`src/rtl/spi_counter_slave_rx_if.sv`:
```
// SPI pin bundle between the counter master and the remote-board slave receiver.
interface spi_counter_slave_rx_if;
  logic sclk;
  logic mosi;
  logic ss;
  logic miso;

  modport master (output sclk, output mosi, output ss, input miso);
  modport slave  (input sclk, input mosi, input ss, output miso);
endinterface

```
`src/rtl/spi_counter_slave_rx.sv`:
```
// SPI mode-0 slave: rebuilds the 14-bit counter from a 2-byte frame, reads back the last
// accepted value on miso, and flags malformed frames. sclk is oversampled on clk.
module spi_counter_slave_rx #(
  parameter int unsigned SYNC_STAGES = 2,
  parameter bit          PAD_CHECK   = 1'b1
) (
  input  logic                  clk,
  input  logic                  reset,
  spi_counter_slave_rx_if.slave spi,
  output logic [13:0]           o_counter,
  output logic                  o_valid,
  output logic                  o_frame_err,
  output logic [7:0]            o_rx_byte,
  output logic                  o_byte_valid,
  output logic [7:0]            o_good_cnt
);
  localparam int unsigned BOOT_W = 3;
  localparam logic [BOOT_W-1:0] BOOT_MAX = BOOT_W'(SYNC_STAGES + 2);

  typedef enum logic [2:0] {IDLE, RX_HI, RX_LO, WAIT_END, ERR} state_t;

  state_t                 state;
  logic [SYNC_STAGES-1:0] sclk_sync;
  logic [SYNC_STAGES-1:0] ss_sync;
  logic [SYNC_STAGES-1:0] mosi_sync;
  logic                   sclk_d;
  logic                   ss_d;
  logic [BOOT_W-1:0]      boot_cnt;
  logic [3:0]             bit_cnt;
  logic [7:0]             shift_reg;
  logic [7:0]             hi_reg;
  logic [7:0]             lo_reg;
  logic [15:0]            tx_reg;
  logic                   miso_q;

  logic       sclk_s, ss_s, mosi_s;
  logic       sclk_rise, sclk_fall, ss_rise, ss_fall;
  logic       booted;
  logic [7:0] byte_next;
  logic [15:0] readback;

  assign sclk_s    = sclk_sync[SYNC_STAGES-1];
  assign ss_s      = ss_sync[SYNC_STAGES-1];
  assign mosi_s    = mosi_sync[SYNC_STAGES-1];
  assign sclk_rise = sclk_s & ~sclk_d;
  assign sclk_fall = ~sclk_s & sclk_d;
  assign ss_rise   = ss_s & ~ss_d;
  assign ss_fall   = ~ss_s & ss_d;
  assign booted    = (boot_cnt == BOOT_MAX);
  assign byte_next = {shift_reg[6:0], mosi_s};
  assign readback  = {2'b00, o_counter};
  assign spi.miso  = miso_q;

  // Pin synchronisers, edge-detect copies and a short post-reset window used to spot ss held low.
  always_ff @(posedge clk or negedge reset) begin
    if (!reset) begin
      sclk_sync <= '0;
      ss_sync   <= '1;
      mosi_sync <= '0;
      sclk_d    <= 1'b0;
      ss_d      <= 1'b1;
      boot_cnt  <= '0;
    end else begin
      sclk_sync <= {sclk_sync[SYNC_STAGES-2:0], spi.sclk};
      ss_sync   <= {ss_sync[SYNC_STAGES-2:0], spi.ss};
      mosi_sync <= {mosi_sync[SYNC_STAGES-2:0], spi.mosi};
      sclk_d    <= sclk_s;
      ss_d      <= ss_s;
      if (!booted) boot_cnt <= boot_cnt + BOOT_W'(1);
    end
  end

  // Frame FSM with registered outputs; ss edges take priority over sclk edges.
  always_ff @(posedge clk or negedge reset) begin
    if (!reset) begin
      state        <= IDLE;
      bit_cnt      <= '0;
      shift_reg    <= '0;
      hi_reg       <= '0;
      lo_reg       <= '0;
      tx_reg       <= '0;
      miso_q       <= 1'b0;
      o_counter    <= '0;
      o_valid      <= 1'b0;
      o_frame_err  <= 1'b0;
      o_rx_byte    <= '0;
      o_byte_valid <= 1'b0;
      o_good_cnt   <= '0;
    end else begin
      o_valid      <= 1'b0;
      o_frame_err  <= 1'b0;
      o_byte_valid <= 1'b0;

      // Readback shifter: preload on a fresh frame, advance on sclk falling edges.
      if (ss_s) begin
        miso_q <= 1'b0;
      end else if (ss_fall) begin
        if (state == IDLE && booted) begin
          miso_q <= readback[15];
          tx_reg <= {readback[14:0], 1'b0};
        end
      end else if (sclk_fall) begin
        miso_q <= tx_reg[15];
        tx_reg <= {tx_reg[14:0], 1'b0};
      end

      unique case (state)
        IDLE: begin
          if (ss_fall) begin
            bit_cnt   <= '0;
            shift_reg <= '0;
            state     <= booted ? RX_HI : ERR;
          end
        end
        RX_HI, RX_LO: begin
          if (ss_rise) begin
            o_frame_err <= 1'b1;
            shift_reg   <= '0;
            state       <= IDLE;
          end else if (!ss_fall && sclk_rise) begin
            bit_cnt   <= bit_cnt + 4'd1;
            shift_reg <= byte_next;
            if (bit_cnt[2:0] == 3'd7) begin
              o_rx_byte    <= byte_next;
              o_byte_valid <= 1'b1;
              if (state == RX_HI) begin
                hi_reg <= byte_next;
                state  <= RX_LO;
              end else begin
                lo_reg <= byte_next;
                state  <= WAIT_END;
              end
            end
          end
        end
        WAIT_END: begin
          if (ss_rise) begin
            if (PAD_CHECK && (hi_reg[7:6] != 2'b00)) begin
              o_frame_err <= 1'b1;
            end else begin
              o_counter  <= {hi_reg[5:0], lo_reg};
              o_valid    <= 1'b1;
              o_good_cnt <= o_good_cnt + 8'd1;
            end
            state <= IDLE;
          end else if (!ss_fall && sclk_rise) begin
            bit_cnt <= bit_cnt + 4'd1;
            state   <= ERR;
          end
        end
        ERR: begin
          if (ss_rise) begin
            o_frame_err <= 1'b1;
            state       <= IDLE;
          end
        end
        default: state <= IDLE;
      endcase
    end
  end
endmodule

```
`src/flat_wrapper.sv`:
```
// flat-port wrapper written by rule: the top's interface ports become plain ports
module spi_counter_slave_rx_flat 
#(
  parameter int unsigned SYNC_STAGES = 2,
  parameter bit          PAD_CHECK   = 1'b1
)
  (clk, reset, o_counter, o_valid, o_frame_err, o_rx_byte, o_byte_valid, o_good_cnt, spi_sclk, spi_mosi, spi_ss, spi_miso);
  spi_counter_slave_rx_if spi_i ();
  input  logic clk;
  input  logic reset;
  output logic [13:0] o_counter;
  output logic o_valid;
  output logic o_frame_err;
  output logic [7:0] o_rx_byte;
  output logic o_byte_valid;
  output logic [7:0] o_good_cnt;
  input wire logic [$bits(spi_i.sclk)-1:0] spi_sclk;
  input wire logic [$bits(spi_i.mosi)-1:0] spi_mosi;
  input wire logic [$bits(spi_i.ss)-1:0] spi_ss;
  output wire logic [$bits(spi_i.miso)-1:0] spi_miso;
  assign spi_i.sclk = spi_sclk;
  assign spi_i.mosi = spi_mosi;
  assign spi_i.ss = spi_ss;
  assign spi_miso = spi_i.miso;
  spi_counter_slave_rx #(.SYNC_STAGES(SYNC_STAGES), .PAD_CHECK(PAD_CHECK)) u_core (.clk(clk), .reset(reset), .spi(spi_i), .o_counter(o_counter), .o_valid(o_valid), .o_frame_err(o_frame_err), .o_rx_byte(o_rx_byte), .o_byte_valid(o_byte_valid), .o_good_cnt(o_good_cnt));
endmodule
```
`config.mk`:
```
export PLATFORM = ihp-sg13g2
export DESIGN_NAME = spi_counter_slave_rx_flat
export DESIGN_NICKNAME = d
export VERILOG_FILES = /design/src/rtl/spi_counter_slave_rx_if.sv /design/src/rtl/spi_counter_slave_rx.sv /design/src/flat_wrapper.sv
export SDC_FILE = /design/constraint.sdc
export NUM_CORES = 1
export LEC_CHECK = 0
export ABC_AREA = 1
export BUFFER_PORTS_ARGS = -buffer_cell sg13g2_buf_4
export CAP_MARGIN = 20
export CORE_MARGIN = 20
export CORE_UTILIZATION = 45
export DETAILED_ROUTE_END_ITERATION = 10
export PLACE_DENSITY = 0.77
export SYNTH_ARGS = -nofsm -noshare
export SYNTH_HDL_FRONTEND = slang
export SYNTH_SLANG_ARGS = --single-unit
```
`constraint.sdc`:
```
create_clock -name clk -period 2.3 [get_ports clk]
set_clock_uncertainty 0.05 [all_clocks]
set_input_delay 0.115 -clock clk [delete_from_list [all_inputs] [get_ports clk]]
set_output_delay 0.115 -clock clk [all_outputs]
set_load 0.02 [all_outputs]
```
==> summary.md, run 1 <==
| Metric | Value |
|---|---|
| Result of the run | `finished with violations` |
| Failing checks | `fanout limit` |
| Hold Path Class | `flip-flop to flip-flop` |
| Largest incremental delay on the critical path | `0.28 ns` |
| Biggest area consumer among synthesized cells | `dfrbpq_1` |
| DRC violations left | `0` |
| Peak fanout along the critical path | `7` |
| Vertical die dimension | `163 um` |
| Number of core rows | `31` |
| Setup Buffers After CTS | `0` |
| Leading cell types in the layout, fill and taps excluded | `dfrbpq_1, nand2_1, o21ai_1, inv_1, nor2_1` |
| Wire length on Metal2 | `5730 um` |
| Horizontal die dimension | `163 um` |
| Setup violation total in the final timing report | `0` |
| Number of instances in the synthesized netlist | `394` |
| Total of buffers placed on input and output ports | `38` |
| Aggregate negative setup slack | `0 ns` |
| Share of layout cells above drive strength 1 | `13.8%` |
| Post-Syn Area | `0.00685 mm^2` |
| Number of ports placed on the die boundary | `39` |
| Reg clk slew, reported paths | `0.03 ns` |
| Max IR drop VDD | `3.43 mV` |
| CP required | `2.46 ns` |
| Max Cap Violations | `0` |
| Slew HR | `89.1%` |
| Sequential share of the synthesized area | `63.7%` |
| Number of max-fanout violations in the final report | `1` |
| Overall track demand over capacity in global routing | `5.61%` |
| Area after DPL | `0.00750 mm^2` |
| Type of the worst setup path | `flip-flop to flip-flop` |
| Share of the clock period used by the worst path after layout | `60.9%` |
| Total number of vias | `2702` |
| Final count of pins violating max slew | `0` |
| Routability Congestion | `0.478` |
| Mapped Nets | `399` |
| Starting density of the core | `47.6%` |
| Unrepaired setup endpoints after global routing | `false` |
| Count of warnings emitted by yosys | `1` |
| Post-synthesis mux area share | `0.795%` |
| Clock Tree Buf Depth | `2` |
| Type of destination of the critical path | `flip-flop` |
| Number of buffers inserted for hold repair after clock tree synthesis | `4` |
| TritonCTS Sinks | `89` |
| Iteration-0 DRC Markers | `93` |
| Leading cell types by total area after synthesis | `dfrbpq_1, nand2_1, o21ai_1` |
| Post-route minimum period | `1.40 ns` |
| Area fraction of the dominant cell type after synthesis | `63.7%` |
| Final Hold Vio Count | `0` |
| Total clock buffers created by CTS | `17` |
| Number of antenna violations at the first check in global routing | `0` |
| Metal4 WL post-DR | `140 um` |
| Area share of and/or/nand/nor cells after synthesis | `18.6%` |
| Max Fclk | `714 MHz` |
| Die Footprint | `0.0267 mm^2` |
| Number of well taps | `0` |
| Grt ovf | `0` |
| Mean cell area of the mapped netlist | `17.4 um^2` |
| Total wire length after detailed routing | `10500 um` |
| Arr. time, crit path | `1.56 ns` |
| Fin nets | `479` |
| Most common library cell in the layout ignoring fill and taps | `dfrbpq_1` |
| Area fraction in compound gates after synthesis | `9.83%` |
| Area growth from synthesis to final layout | `16.8%` |
| Top layer reached by signal wires | `Metal4` |
| Global-route wire length before repair | `17100 um` |
| Final core utilization | `55.5%` |
| Routed via count divided by cell count | `5.64` |
| CTS tree | `done` |
| N_diodes | `0` |
| H-tree depth | `4` |
| Post-cts gate resize count | `0` |
| Post-synthesis cell type count | `24` |
| Worst Setup Start Kind | `flip-flop` |
| Flip-flop and latch count after synthesis | `89` |
| Pin count of the biggest net entering global routing | `17` |
| Post-Layout Inst Area | `0.00800 mm^2` |
| Cells traversed along the worst timing path | `nand2_1, nor2_1, nand3b_1, buf_1, nor2_1, nand2_1, xnor2_1` |
| Cell with the largest stage delay on the worst path | `nand3b_1` |
| Amount of wire on Metal3 after detailed routing | `4600 um` |
| Slew @ Worst Pin | `0.273 ns` |
| P_leak | `0.451 uW` |
| Number of nets with antenna violations after detailed routing | `0` |
| Pwr dens | `474 mW/mm^2` |
| Mean routed wirelength per cell | `21.9 um` |
| Largest family of logic cells by synthesized area | `simple AND/OR/NAND/NOR gates` |
| Buffer cell driving the clock tree root | `buf_4` |
| XOR/XNOR share of the synthesized area | `1.70%` |
| Vias in the first global route | `2809` |
| Iteration count of the initial detailed-routing pass | `4` |
| Clock insertion delay at the later pin of the skew report | `0.33 ns` |
| Total half-perimeter wirelength after legalization and detailed placement | `8060 um` |
| Number of flip-flops in the largest register | `15` |
| Floorplan Core Area | `0.0144 mm^2` |
==> cell families (layout without fill, tap and decap cells) <==
group,Yosys count,in the layout
and+or+nand+nor,163,163
buffers and inverters,57,142
muxes,3,3
xor gates and xnor gates,8,8
AOI/OAI and AO/OA,74,74
DFF,89,89
==> through the flow <==
stage / hold WS (ns) / std cells / worst slack, ns / total power, uW
6_report: 0.149 / 479 / 0.900 / 3790
5_1_grt: 0.158 / 479 / 0.719 / 3940
4_1_cts: 0.149 / 479 / 0.895 / 3810
3_5_place_dp: 0.140 / 451 / 0.904 / 2890
3_3_place_gp: 0.136 / 451 / 0.982 / 2870
2_1_floorplan: 0.0972 / 394 / 1.22 / 2740
==> final timing paths <==
check | startpoint | depth (start not counted) | end | slack (ns)
max in group asynchronous | reset | 5 | u_core.mosi_sync[0]$_DFF_PN0_ | 1.17
min in group asynchronous | reset | 2 | u_core.o_valid$_DFF_PN0_ | 0.30
min | u_core.mosi_sync[0]$_DFF_PN0_ | 0 | u_core.mosi_sync[1]$_DFF_PN0_ | 0.15
max | u_core.state[1]$_DFFE_PN0P_ | 7 | u_core.o_good_cnt[7]$_DFFE_PN0P_ | 0.90
min reg2reg | u_core.mosi_sync[0]$_DFF_PN0_ | 0 | u_core.mosi_sync[1]$_DFF_PN0_ | 0.15
max reg2reg | u_core.state[1]$_DFFE_PN0P_ | 7 | u_core.o_good_cnt[7]$_DFFE_PN0P_ | 0.90
==> cell usage after synthesis (all sizes together) <==
master   n
nand2b   4
nand3b   1
a22oi    1
xor2     3
nor3     2
mux2     3
or2      1
buf     12
nand2   92
xnor2    5
dfrbpq  89
nor2b    3
nand3   17
inv     45
nor2    43
a21oi   21
o21ai   52
==> critical path: cells and delay by family, from the launching register on <==
| family | cells | cell delay, ns |
|---|---|---|
| flops | 1 | 0.22 |
| simple gates | 5 | 0.73 |
| xor+xnor | 1 | 0.10 |
| buf+inv | 1 | 0.18 |
==> routing by layer <==
metal   track usage [%]  up-vias
Metal1                -     1492
Metal2             14.0     1182
Metal3             8.96       28
Metal4                0        0
Metal5                0        -
==> report_power, final <==
| group | switching (uW) | total [uW] | internal, uW |
|---|---|---|---|
| combinational | 286 | 449 | 163 |
| clock | 381 | 914 | 533 |
| sequential | 67.1 | 2430 | 2360 |
| total | 735 | 3790 | 3050 |
==> final cells by class <==
| type | instances | area, um^2 |
|---|---|---|
| inverters | 45 | 249 |
| repair buffers | 73 | 842 |
| fillers | 752 | 6400 |
| clock inverters | 7 | 38.1 |
| clock buffers | 17 | 392 |
| flip-flops and latches | 89 | 4360 |
| multi-input cells | 248 | 2120 |
Power figures use the tool's default switching activity.
==> run 2, diff against run 1 <==
Settings changed: ABC_AREA 1 to 0, PLACE_DENSITY 0.77 to 0.79.
Clock period 2.3 ns to 1.2 ns, I/O delays scaled along.
==> run 2 against run 1 <==
The flow finishes with violations (fanout limit, setup timing). Setup slack got worse by 0.92 ns. Cell area grew 5.1%. Clock power increased by 91%. Sequential power is 72% higher. Worst hold slack worse by 0.010 ns. Die area rose by 0.78%. Core utilization up 0.81 points. Routed wire length fell by 1.6%. Clock-buffer cell count stayed put. Maximum frequency grew 15%. Area after synthesis grew 1.0%. Highest routed layer unchanged.
==> summary.md, run 2 <==
| Metric | Value |
|---|---|
| Biggest area consumer among synthesized cells | `dfrbpq_1 (unchanged)` |
| Worst reg2reg path endpoint | `u_core.state[0]$_DFFE_PN0P_ (was u_core.o_good_cnt[7]$_DFFE_PN0P_)` |
| Mean routed wirelength per cell | `26.2 um (was 21.9 um)` |
| Clock insertion delay at the later pin of the skew report | `0.33 ns (about the same)` |
| Max Fclk | `820 MHz (was 714 MHz)` |
| Arr. time, crit path | `1.39 ns (was 1.56 ns)` |
| Slew HR | `90.7% (was 89.1%)` |
| End point of the most critical hold path | `u_core.mosi_sync[0]$_DFF_PN0_ (was u_core.mosi_sync[1]$_DFF_PN0_)` |
| Area share of and/or/nand/nor cells after synthesis | `8.81% (was 18.6%)` |
| Setup violation total in the final timing report | `1 (was 0)` |
| CTS tree | `done (unchanged)` |
| Mapped Nets | `287 (was 399)` |
| Failing checks | `fanout limit, setup timing (was fanout limit)` |
| Hold Path Class | `input pin to flip-flop (was flip-flop to flip-flop)` |
| Most frequent cells after synthesis | `dfrbpq_1, mux2_1, nand2_1, and2_1, o21ai_1 (was dfrbpq_1, nand2_1, o21ai_1, inv_1, nor2_1)` |
| Pwr dens | `784 mW/mm^2 (was 474 mW/mm^2)` |
| Vertical die dimension | `164 um (was 163 um)` |
| Wire length on Metal2 | `5740 um (was 5730 um)` |
| P_leak | `0.479 uW (was 0.451 uW)` |
| H-tree depth | `4 (unchanged)` |
| Final count of pins violating max slew | `0 (unchanged)` |
| Number of nets with antenna violations after detailed routing | `0 (unchanged)` |
| Depth of the most critical reg-to-reg path | `6 (was 7)` |
| Cell count of the worst hold path | `2 (was 0)` |
| Count of warnings emitted by yosys | `1 (unchanged)` |
| Final total power | `6590 uW (was 3790 uW)` |
| Area fraction in compound gates after synthesis | `3.72% (was 9.83%)` |
| Leading cell types in the layout, fill and taps excluded | `dfrbpq_1, mux2_1, buf_4, buf_1, buf_8 (was dfrbpq_1, nand2_1, o21ai_1, inv_1, nor2_1)` |
| Total number of vias | `2361 (was 2702)` |
| Type of the worst setup path | `flip-flop to flip-flop (unchanged)` |
| Buffer cell driving the clock tree root | `buf_4 (unchanged)` |
| Largest family of logic cells by synthesized area | `multiplexers (was simple AND/OR/NAND/NOR gates)` |
| Amount of wire on Metal3 after detailed routing | `4500 um (was 4600 um)` |
| Floorplan Core Area | `0.0149 mm^2 (was 0.0144 mm^2)` |
| Area growth from synthesis to final layout | `21.6% (was 16.8%)` |
| Area after DPL | `0.00773 mm^2 (was 0.00750 mm^2)` |
| Starting density of the core | `46.4% (was 47.6%)` |
| Largest incremental delay on the critical path | `0.22 ns (was 0.28 ns)` |
| Post-Layout Inst Area | `0.00841 mm^2 (was 0.00800 mm^2)` |
| Cells traversed along the worst timing path | `buf_8, nand2b_1, a221oi_1, a221oi_1, o21ai_1, mux2_1 (was nand2_1, nor2_1, nand3b_1, buf_1, nor2_1, nand2_1, xnor2_1)` |
| Grt ovf | `0 (unchanged)` |
| Unrepaired setup endpoints after global routing | `true (was false)` |
| Number of core rows | `32 (was 31)` |
| Vias in the first global route | `2527 (was 2809)` |
| Global-route wire length before repair | `16600 um (was 17100 um)` |
| Leading cell types by total area after synthesis | `dfrbpq_1, mux2_1, xnor2_1 (was dfrbpq_1, nand2_1, o21ai_1)` |
| Post-synthesis cell type count | `31 (was 24)` |
| Total half-perimeter wirelength after legalization and detailed placement | `7630 um (was 8060 um)` |
| Reg clk slew, reported paths | `0.04 ns (was 0.03 ns)` |
| Post-route minimum period | `1.22 ns (was 1.40 ns)` |
| Peak fanout along the critical path | `5 (was 7)` |
| Metal4 WL post-DR | `74 um (was 140 um)` |
| Share of layout cells above drive strength 1 | `23.1% (was 13.8%)` |
| Worst Setup Start Kind | `flip-flop (unchanged)` |
| Cell with the largest stage delay on the worst path | `dfrbpq_2 (was nand3b_1)` |
| Routed via count divided by cell count | `5.99 (was 5.64)` |
| Kind of cell with the highest combined delay on the critical path | `compound AO/OA/AOI/OAI gates (was simple AND/OR/NAND/NOR gates)` |
| Number of ports placed on the die boundary | `39 (unchanged)` |
| Result of the run | `finished with violations (unchanged)` |
| Cell with the most instances after synthesis | `dfrbpq_1 (unchanged)` |
| Pin count of the biggest net entering global routing | `17 (unchanged)` |
| Clock Tree Buf Depth | `2 (unchanged)` |
| Number of antenna violations at the first check in global routing | `0 (unchanged)` |
| Die Footprint | `0.0269 mm^2 (was 0.0267 mm^2)` |
| Total of buffers placed on input and output ports | `38 (unchanged)` |
| Sequential share of the synthesized area | `63.0% (was 63.7%)` |
| Fin nets | `394 (was 479)` |
| Post-Syn Area | `0.00692 mm^2 (was 0.00685 mm^2)` |
| Reg-to-reg setup timing slack | `-0.02 ns (was 0.90 ns)` |
| Number of well taps | `0 (unchanged)` |
| Slew @ Worst Pin | `0.233 ns (was 0.273 ns)` |
| Flip-flop and latch count after synthesis | `89 (unchanged)` |
| Combined buffer and inverter count along the critical path | `1 (unchanged)` |
| Total clock buffers created by CTS | `17 (unchanged)` |
| Iteration count of the initial detailed-routing pass | `4 (unchanged)` |
| Critical path's most frequent cell | `a221oi_1` |
| Iteration-0 DRC Markers | `70 (was 93)` |
| Type of destination of the critical path | `flip-flop (unchanged)` |
| Max Cap Violations | `0 (unchanged)` |
| Total wire length after detailed routing | `10300 um (was 10500 um)` |
| Post-synthesis mux area share | `18.6% (was 0.795%)` |
| Hold_sp | `spi_mosi (was u_core.mosi_sync[0]$_DFF_PN0_)` |
| Startpoint of the most critical register-to-register path | `u_core.state[1]$_DFFE_PN0P_ (unchanged)` |
| Final WS setup | `-0.0200 ns (was 0.900 ns)` |
| Number of instances in the synthesized netlist | `282 (was 394)` |
| N_diodes | `0 (unchanged)` |
| Number of flip-flops in the largest register | `15 (unchanged)` |
| Area fraction of the dominant cell type after synthesis | `63.0% (was 63.7%)` |
| TritonCTS Sinks | `89 (unchanged)` |
| DRC violations left | `0 (unchanged)` |
| Overall track demand over capacity in global routing | `5.50% (was 5.61%)` |
| Horizontal die dimension | `164 um (was 163 um)` |
| Final Hold Vio Count | `0 (unchanged)` |
| CP required | `1.37 ns (was 2.46 ns)` |
| XOR/XNOR share of the synthesized area | `2.52% (was 1.70%)` |
| Max IR drop VDD | `12.3 mV (was 3.43 mV)` |
| Mean cell area of the mapped netlist | `24.5 um^2 (was 17.4 um^2)` |
| Number of max-fanout violations in the final report | `1 (unchanged)` |
| Share of the clock period used by the worst path after layout | `102% (was 60.9%)` |
| Routability Congestion | `0.474 (was 0.478)` |
| Prevailing post-synth register cell | `dfrbpq_1 (unchanged)` |
| Most common library cell in the layout ignoring fill and taps | `dfrbpq_1 (unchanged)` |
[run 2: cell types whose count changed after synthesis, sizes merged, moves of 11 or more]
cell / delta
o21ai: -43
nor2: -37
mux2: +68
a21oi: -16
and2: +11
nand2: -80
inv: -38
nand3: -11
[run 2: timing repair]
| item | 4_1_cts | 5_1_grt |
|---|---|---|
| pin swaps | 4 | 13 |
| gates resized for setup | 5 | 19 |
| endpoints found under the hold margin | 8 | 0 |
| cloned | 0 | 0 |
| setup buffers | 5 | 3 |
| hold buffers | 4 | 0 |
| setup endpoints to repair | 12 | 46 |
[run 2: worst max-delay path by stage]
stage / depth (start not counted) / endpoint / start / slack [ns]
floorplan: 6 / u_core.shift_reg[0]$_DFFE_PN0P_ / u_core.ss_sync[1]$_DFF_PN1_ / 0.02
global placement: 6 / u_core.state[0]$_DFFE_PN0P_ / u_core.state[1]$_DFFE_PN0P_ / -0.002
detailed placement: 6 / u_core.state[0]$_DFFE_PN0P_ / u_core.state[1]$_DFFE_PN0P_ / -0.05
CTS: 6 / u_core.state[0]$_DFFE_PN0P_ / u_core.state[0]$_DFFE_PN0P_ / 0.003
global route: 6 / u_core.state[0]$_DFFE_PN0P_ / u_core.state[1]$_DFFE_PN0P_ / -0.05
finish: 6 / u_core.state[0]$_DFFE_PN0P_ / u_core.state[1]$_DFFE_PN0P_ / -0.02
[run 2: report_power, final]
part | switching [uW] | internal [uW]
logic | 307 | 349
registers | 63.3 | 4130
clock network | 725 | 1020
total | 1090 | 5500
[run 2: layout make-up]
| cell class | instances | area, um^2 |
|---|---|---|
| Fill cell | 724 | 6510 |
| Multi-Input combinational cell | 172 | 2360 |
| Clock inverter | 7 | 38.1 |
| Inverter | 7 | 38.1 |
| Clock buffer | 17 | 392 |
| Timing Repair Buffer | 102 | 1210 |
| Sequential cell | 89 | 4370 |
[run 2: cell families after synthesis]
logic type,after synthesis
flops,89
mux,71
simple gates,65
compound gates,24
buf+inv,21
xor+xnor,12
[run 2: worst reg2reg max path: cells and delay by family, from the launching register on]
kind | cells | stage delay (ns)
AO/OA/AOI/OAI | 3 | 0.47
flip-flops | 1 | 0.22
multiplexers | 1 | 0.21
buffers and inverters | 1 | 0.09
AND/OR/NAND/NOR | 1 | 0.07
[run 2: metal layers]
metal	share of wire (%)	up-vias	track usage (%)
Metal2	56	1052	13.9
Metal4	0.72	0	0
Metal3	44	33	8.70
Metal5	0	-	0
Metal1	-	1276	-
[run 2: per-stage QoR]
stage / setup slack [ns] / hold WS (ns) / cells / utilization, % / setup TNS [ns]
final: -0.0200 / 0.139 / 394 / 56.4 / -0.0200
after CTS: 0.00269 / 0.129 / 391 / 55.5 / 0
after detailed placement: -0.0530 / 0.102 / 358 / 51.8 / -0.0732
after global routing: -0.0549 / 0.105 / 394 / 56.4 / -0.289
after floorplan: 0.0187 / 0.0422 / 282 / - / 0
after global placement: -0.00175 / 0.102 / 358 / 51.8 / -0.00175
==> run 3, diff against run 2 <==
Settings changed: CELL_PAD_IN_SITES_DETAIL_PLACEMENT set to 0, CELL_PAD_IN_SITES_GLOBAL_PLACEMENT set to 1, PLACE_DENSITY 0.79 to 0.86.
Clock period 1.2 ns to 1.5 ns, I/O delays scaled along.
==> run 3 against run 2 <==
The flow finishes with violations (fanout limit). Critical path depth unchanged. Combinational power is 33% lower. Final cell count shrank 5.6%. Total power decreased by 22%. Sequential power fell by 20%. First-iteration DRC count is 5.7% lower. Clock power down 21%. Largest power group unchanged. Routed wire length shrank 5.5%. Die area unchanged. Register-to-register slack improved by 0.15 ns. Cell area down 4.2%. Core utilization down 2.4 points.
==> summary.md, run 3 (same netlist as run 2, synthesis figures left out) <==
| Metric | Value |
|---|---|
| Result of the run | `finished with violations (unchanged)` |
| Failing checks | `fanout limit (was fanout limit, setup timing)` |
| Max IR drop VDD | `6.13 mV (was 12.3 mV)` |
| Iteration count of the initial detailed-routing pass | `4 (unchanged)` |
| Vertical die dimension | `164 um (unchanged)` |
| Hold Path Class | `flip-flop to flip-flop (was input pin to flip-flop)` |
| Iteration-0 DRC Markers | `66 (was 70)` |
| Wire length on Metal2 | `5380 um (was 5740 um)` |
| Metal4 WL post-DR | `50 um (was 74 um)` |
| Slew HR | `89.2% (was 90.7%)` |
| Most common library cell in the layout ignoring fill and taps | `dfrbpq_1 (unchanged)` |
| Post-cts gate resize count | `0 (was 5)` |
| Total clock buffers created by CTS | `17 (unchanged)` |
| Setup violation total in the final timing report | `0 (was 1)` |
| TritonCTS Sinks | `89 (unchanged)` |
| Reg clk slew, reported paths | `0.03 ns (was 0.04 ns)` |
| CP required | `1.67 ns (was 1.37 ns)` |
| DRC violations left | `0 (unchanged)` |
| Pin count of the biggest net entering global routing | `17 (unchanged)` |
| Vias in the first global route | `2433 (was 2527)` |
| Number of core rows | `32 (unchanged)` |
| Area growth from synthesis to final layout | `16.5% (was 21.6%)` |
| Hold_sp | `u_core.mosi_sync[0]$_DFF_PN0_ (was spi_mosi)` |
| Max Cap Violations | `0 (unchanged)` |
| Routability Congestion | `0.468 (was 0.474)` |
| Number of flip-flops in the largest register | `15 (unchanged)` |
| Slew @ Worst Pin | `0.271 ns (was 0.233 ns)` |
| Number of ports placed on the die boundary | `39 (unchanged)` |
| Clock insertion delay at the later pin of the skew report | `0.34 ns (was 0.33 ns)` |
| Setup Buffers After CTS | `0 (was 5)` |
| Overall track demand over capacity in global routing | `5.24% (was 5.50%)` |
| CTS tree | `done (unchanged)` |
| Arr. time, crit path | `1.54 ns (was 1.39 ns)` |
| Largest incremental delay on the critical path | `0.24 ns (was 0.22 ns)` |
| Final core utilization | `54.0% (was 56.4%)` |
| P_leak | `0.489 uW (was 0.479 uW)` |
| Aggregate negative setup slack | `0 ns (was -0.0200 ns)` |
| Startpoint of the most critical register-to-register path | `u_core.state[1]$_DFFE_PN0P_ (unchanged)` |
| Final count of pins violating max slew | `0 (unchanged)` |
| Mean routed wirelength per cell | `26.2 um (about the same)` |
| Final Hold Vio Count | `0 (unchanged)` |
| Total wire length after detailed routing | `9740 um (was 10300 um)` |
| Leading cell types in the layout, fill and taps excluded | `dfrbpq_1, mux2_1, buf_4, buf_1, buf_8 (unchanged)` |
| N_diodes | `0 (unchanged)` |
| Cells traversed along the worst timing path | `buf_2, nand2b_1, a221oi_1, a221oi_1, o21ai_1, mux2_1 (was buf_8, nand2b_1, a221oi_1, a221oi_1, o21ai_1, mux2_1)` |
| Worst Setup Start Kind | `flip-flop (unchanged)` |
| Pwr dens | `641 mW/mm^2 (was 784 mW/mm^2)` |
| Critical path's most frequent cell | `a221oi_1 (unchanged)` |
| Routed via count divided by cell count | `5.97 (was 5.99)` |
| Critical path launch point | `u_core.state[1]$_DFFE_PN0P_ (unchanged)` |
| Total of buffers placed on input and output ports | `38 (unchanged)` |
| Global-route wire length before repair | `15600 um (was 16600 um)` |
| Die Footprint | `0.0269 mm^2 (unchanged)` |
| Horizontal die dimension | `164 um (unchanged)` |
| Grt ovf | `0 (unchanged)` |
| Buffer cell driving the clock tree root | `buf_4 (unchanged)` |
| Total half-perimeter wirelength after legalization and detailed placement | `7440 um (was 7630 um)` |
| Clock Tree Buf Depth | `2 (unchanged)` |
| Number of antenna violations at the first check in global routing | `0 (unchanged)` |
| Number of well taps | `0 (unchanged)` |
| Amount of wire on Metal3 after detailed routing | `4310 um (was 4500 um)` |
| Unrepaired setup endpoints after global routing | `false (was true)` |
| Kind of cell with the highest combined delay on the critical path | `compound AO/OA/AOI/OAI gates (unchanged)` |
| Combined buffer and inverter count along the critical path | `1 (unchanged)` |
| Starting density of the core | `46.4% (unchanged)` |
| Peak fanout along the critical path | `8 (was 5)` |
| Reg-to-reg setup timing slack | `0.13 ns (was -0.02 ns)` |
| Post-route minimum period | `1.37 ns (was 1.22 ns)` |
| Fin nets | `372 (was 394)` |
| Total number of vias | `2220 (was 2361)` |
| Number of buffers inserted for hold repair after clock tree synthesis | `4 (unchanged)` |
| Type of destination of the critical path | `flip-flop (unchanged)` |
| Cell with the largest stage delay on the worst path | `o21ai_1 (was dfrbpq_2)` |
| Share of the clock period used by the worst path after layout | `91.6% (was 102%)` |
| Fillcell total | `764 (was 724)` |
| Floorplan Core Area | `0.0149 mm^2 (unchanged)` |
| Share of layout cells above drive strength 1 | `16.9% (was 23.1%)` |
| Max Fclk | `728 MHz (was 820 MHz)` |
| Type of the worst setup path | `flip-flop to flip-flop (unchanged)` |
| Number of max-fanout violations in the final report | `1 (unchanged)` |
| Number of nets with antenna violations after detailed routing | `0 (unchanged)` |
| H-tree depth | `4 (unchanged)` |
run 3: cell count changes in the layout (fill, tap and decap cells not counted), moves of 3 or more:
cell / change
buf_2: -6
buf_1: -4
buf_8: -6
dfrbpq_2: -3
dfrbpq_1: +3
buf_4: -6
run 3: area by class of cell:
class | count | area [um^2] | area share [%]
sequential | 89 | 4360 | 54.1
multi-input combinational | 172 | 2330 | 28.9
timing repair buffer | 80 | 900 | 11.2
clock buffer | 17 | 392 | 4.86
clock inverter | 7 | 38.1 | 0.473
inverter | 7 | 38.1 | 0.473
run 3: worst paths after layout:
path | endpoint | cells past startpoint
max | u_core.state[0]$_DFFE_PN0P_ | 6
min | u_core.mosi_sync[1]$_DFF_PN0_ | 0
max reg2reg | u_core.state[0]$_DFFE_PN0P_ | 6
min reg2reg | u_core.mosi_sync[1]$_DFF_PN0_ | 0
max in group asynchronous | u_core.bit_cnt[1]$_DFFE_PN0P_ | 4
min in group asynchronous | u_core.o_counter[2]$_DFFE_PN0P_ | 2
run 3: power breakdown:
part	total (uW)	internal [uW]	switching, uW
clock	1380	818	562
sequential	3350	3300	49.3
combinational	438	213	226
total	5170	4330	837
run 3: per-layer routing:
layer	share of wire, %	vias to the layer above	global-route usage [%]
Metal1	-	1229	-
Metal2	55	977	13.1
Metal3	44	14	8.37
Metal4	0.51	0	0
Metal5	0	-	0
run 3: per-stage QoR:
step	cells	instance area, um^2	setup WS, ns	power (uW)	hold WS (ns)
2_1_floorplan	282	6920	0.295	3710	0.0572
3_3_place_gp	344	7560	0.189	3810	0.117
3_5_place_dp	344	7560	0.170	3810	0.118
4_1_cts	372	8060	0.169	5190	0.139
5_1_grt	372	8060	0.0575	5330	0.118
6_report	372	8060	0.127	5170	0.143
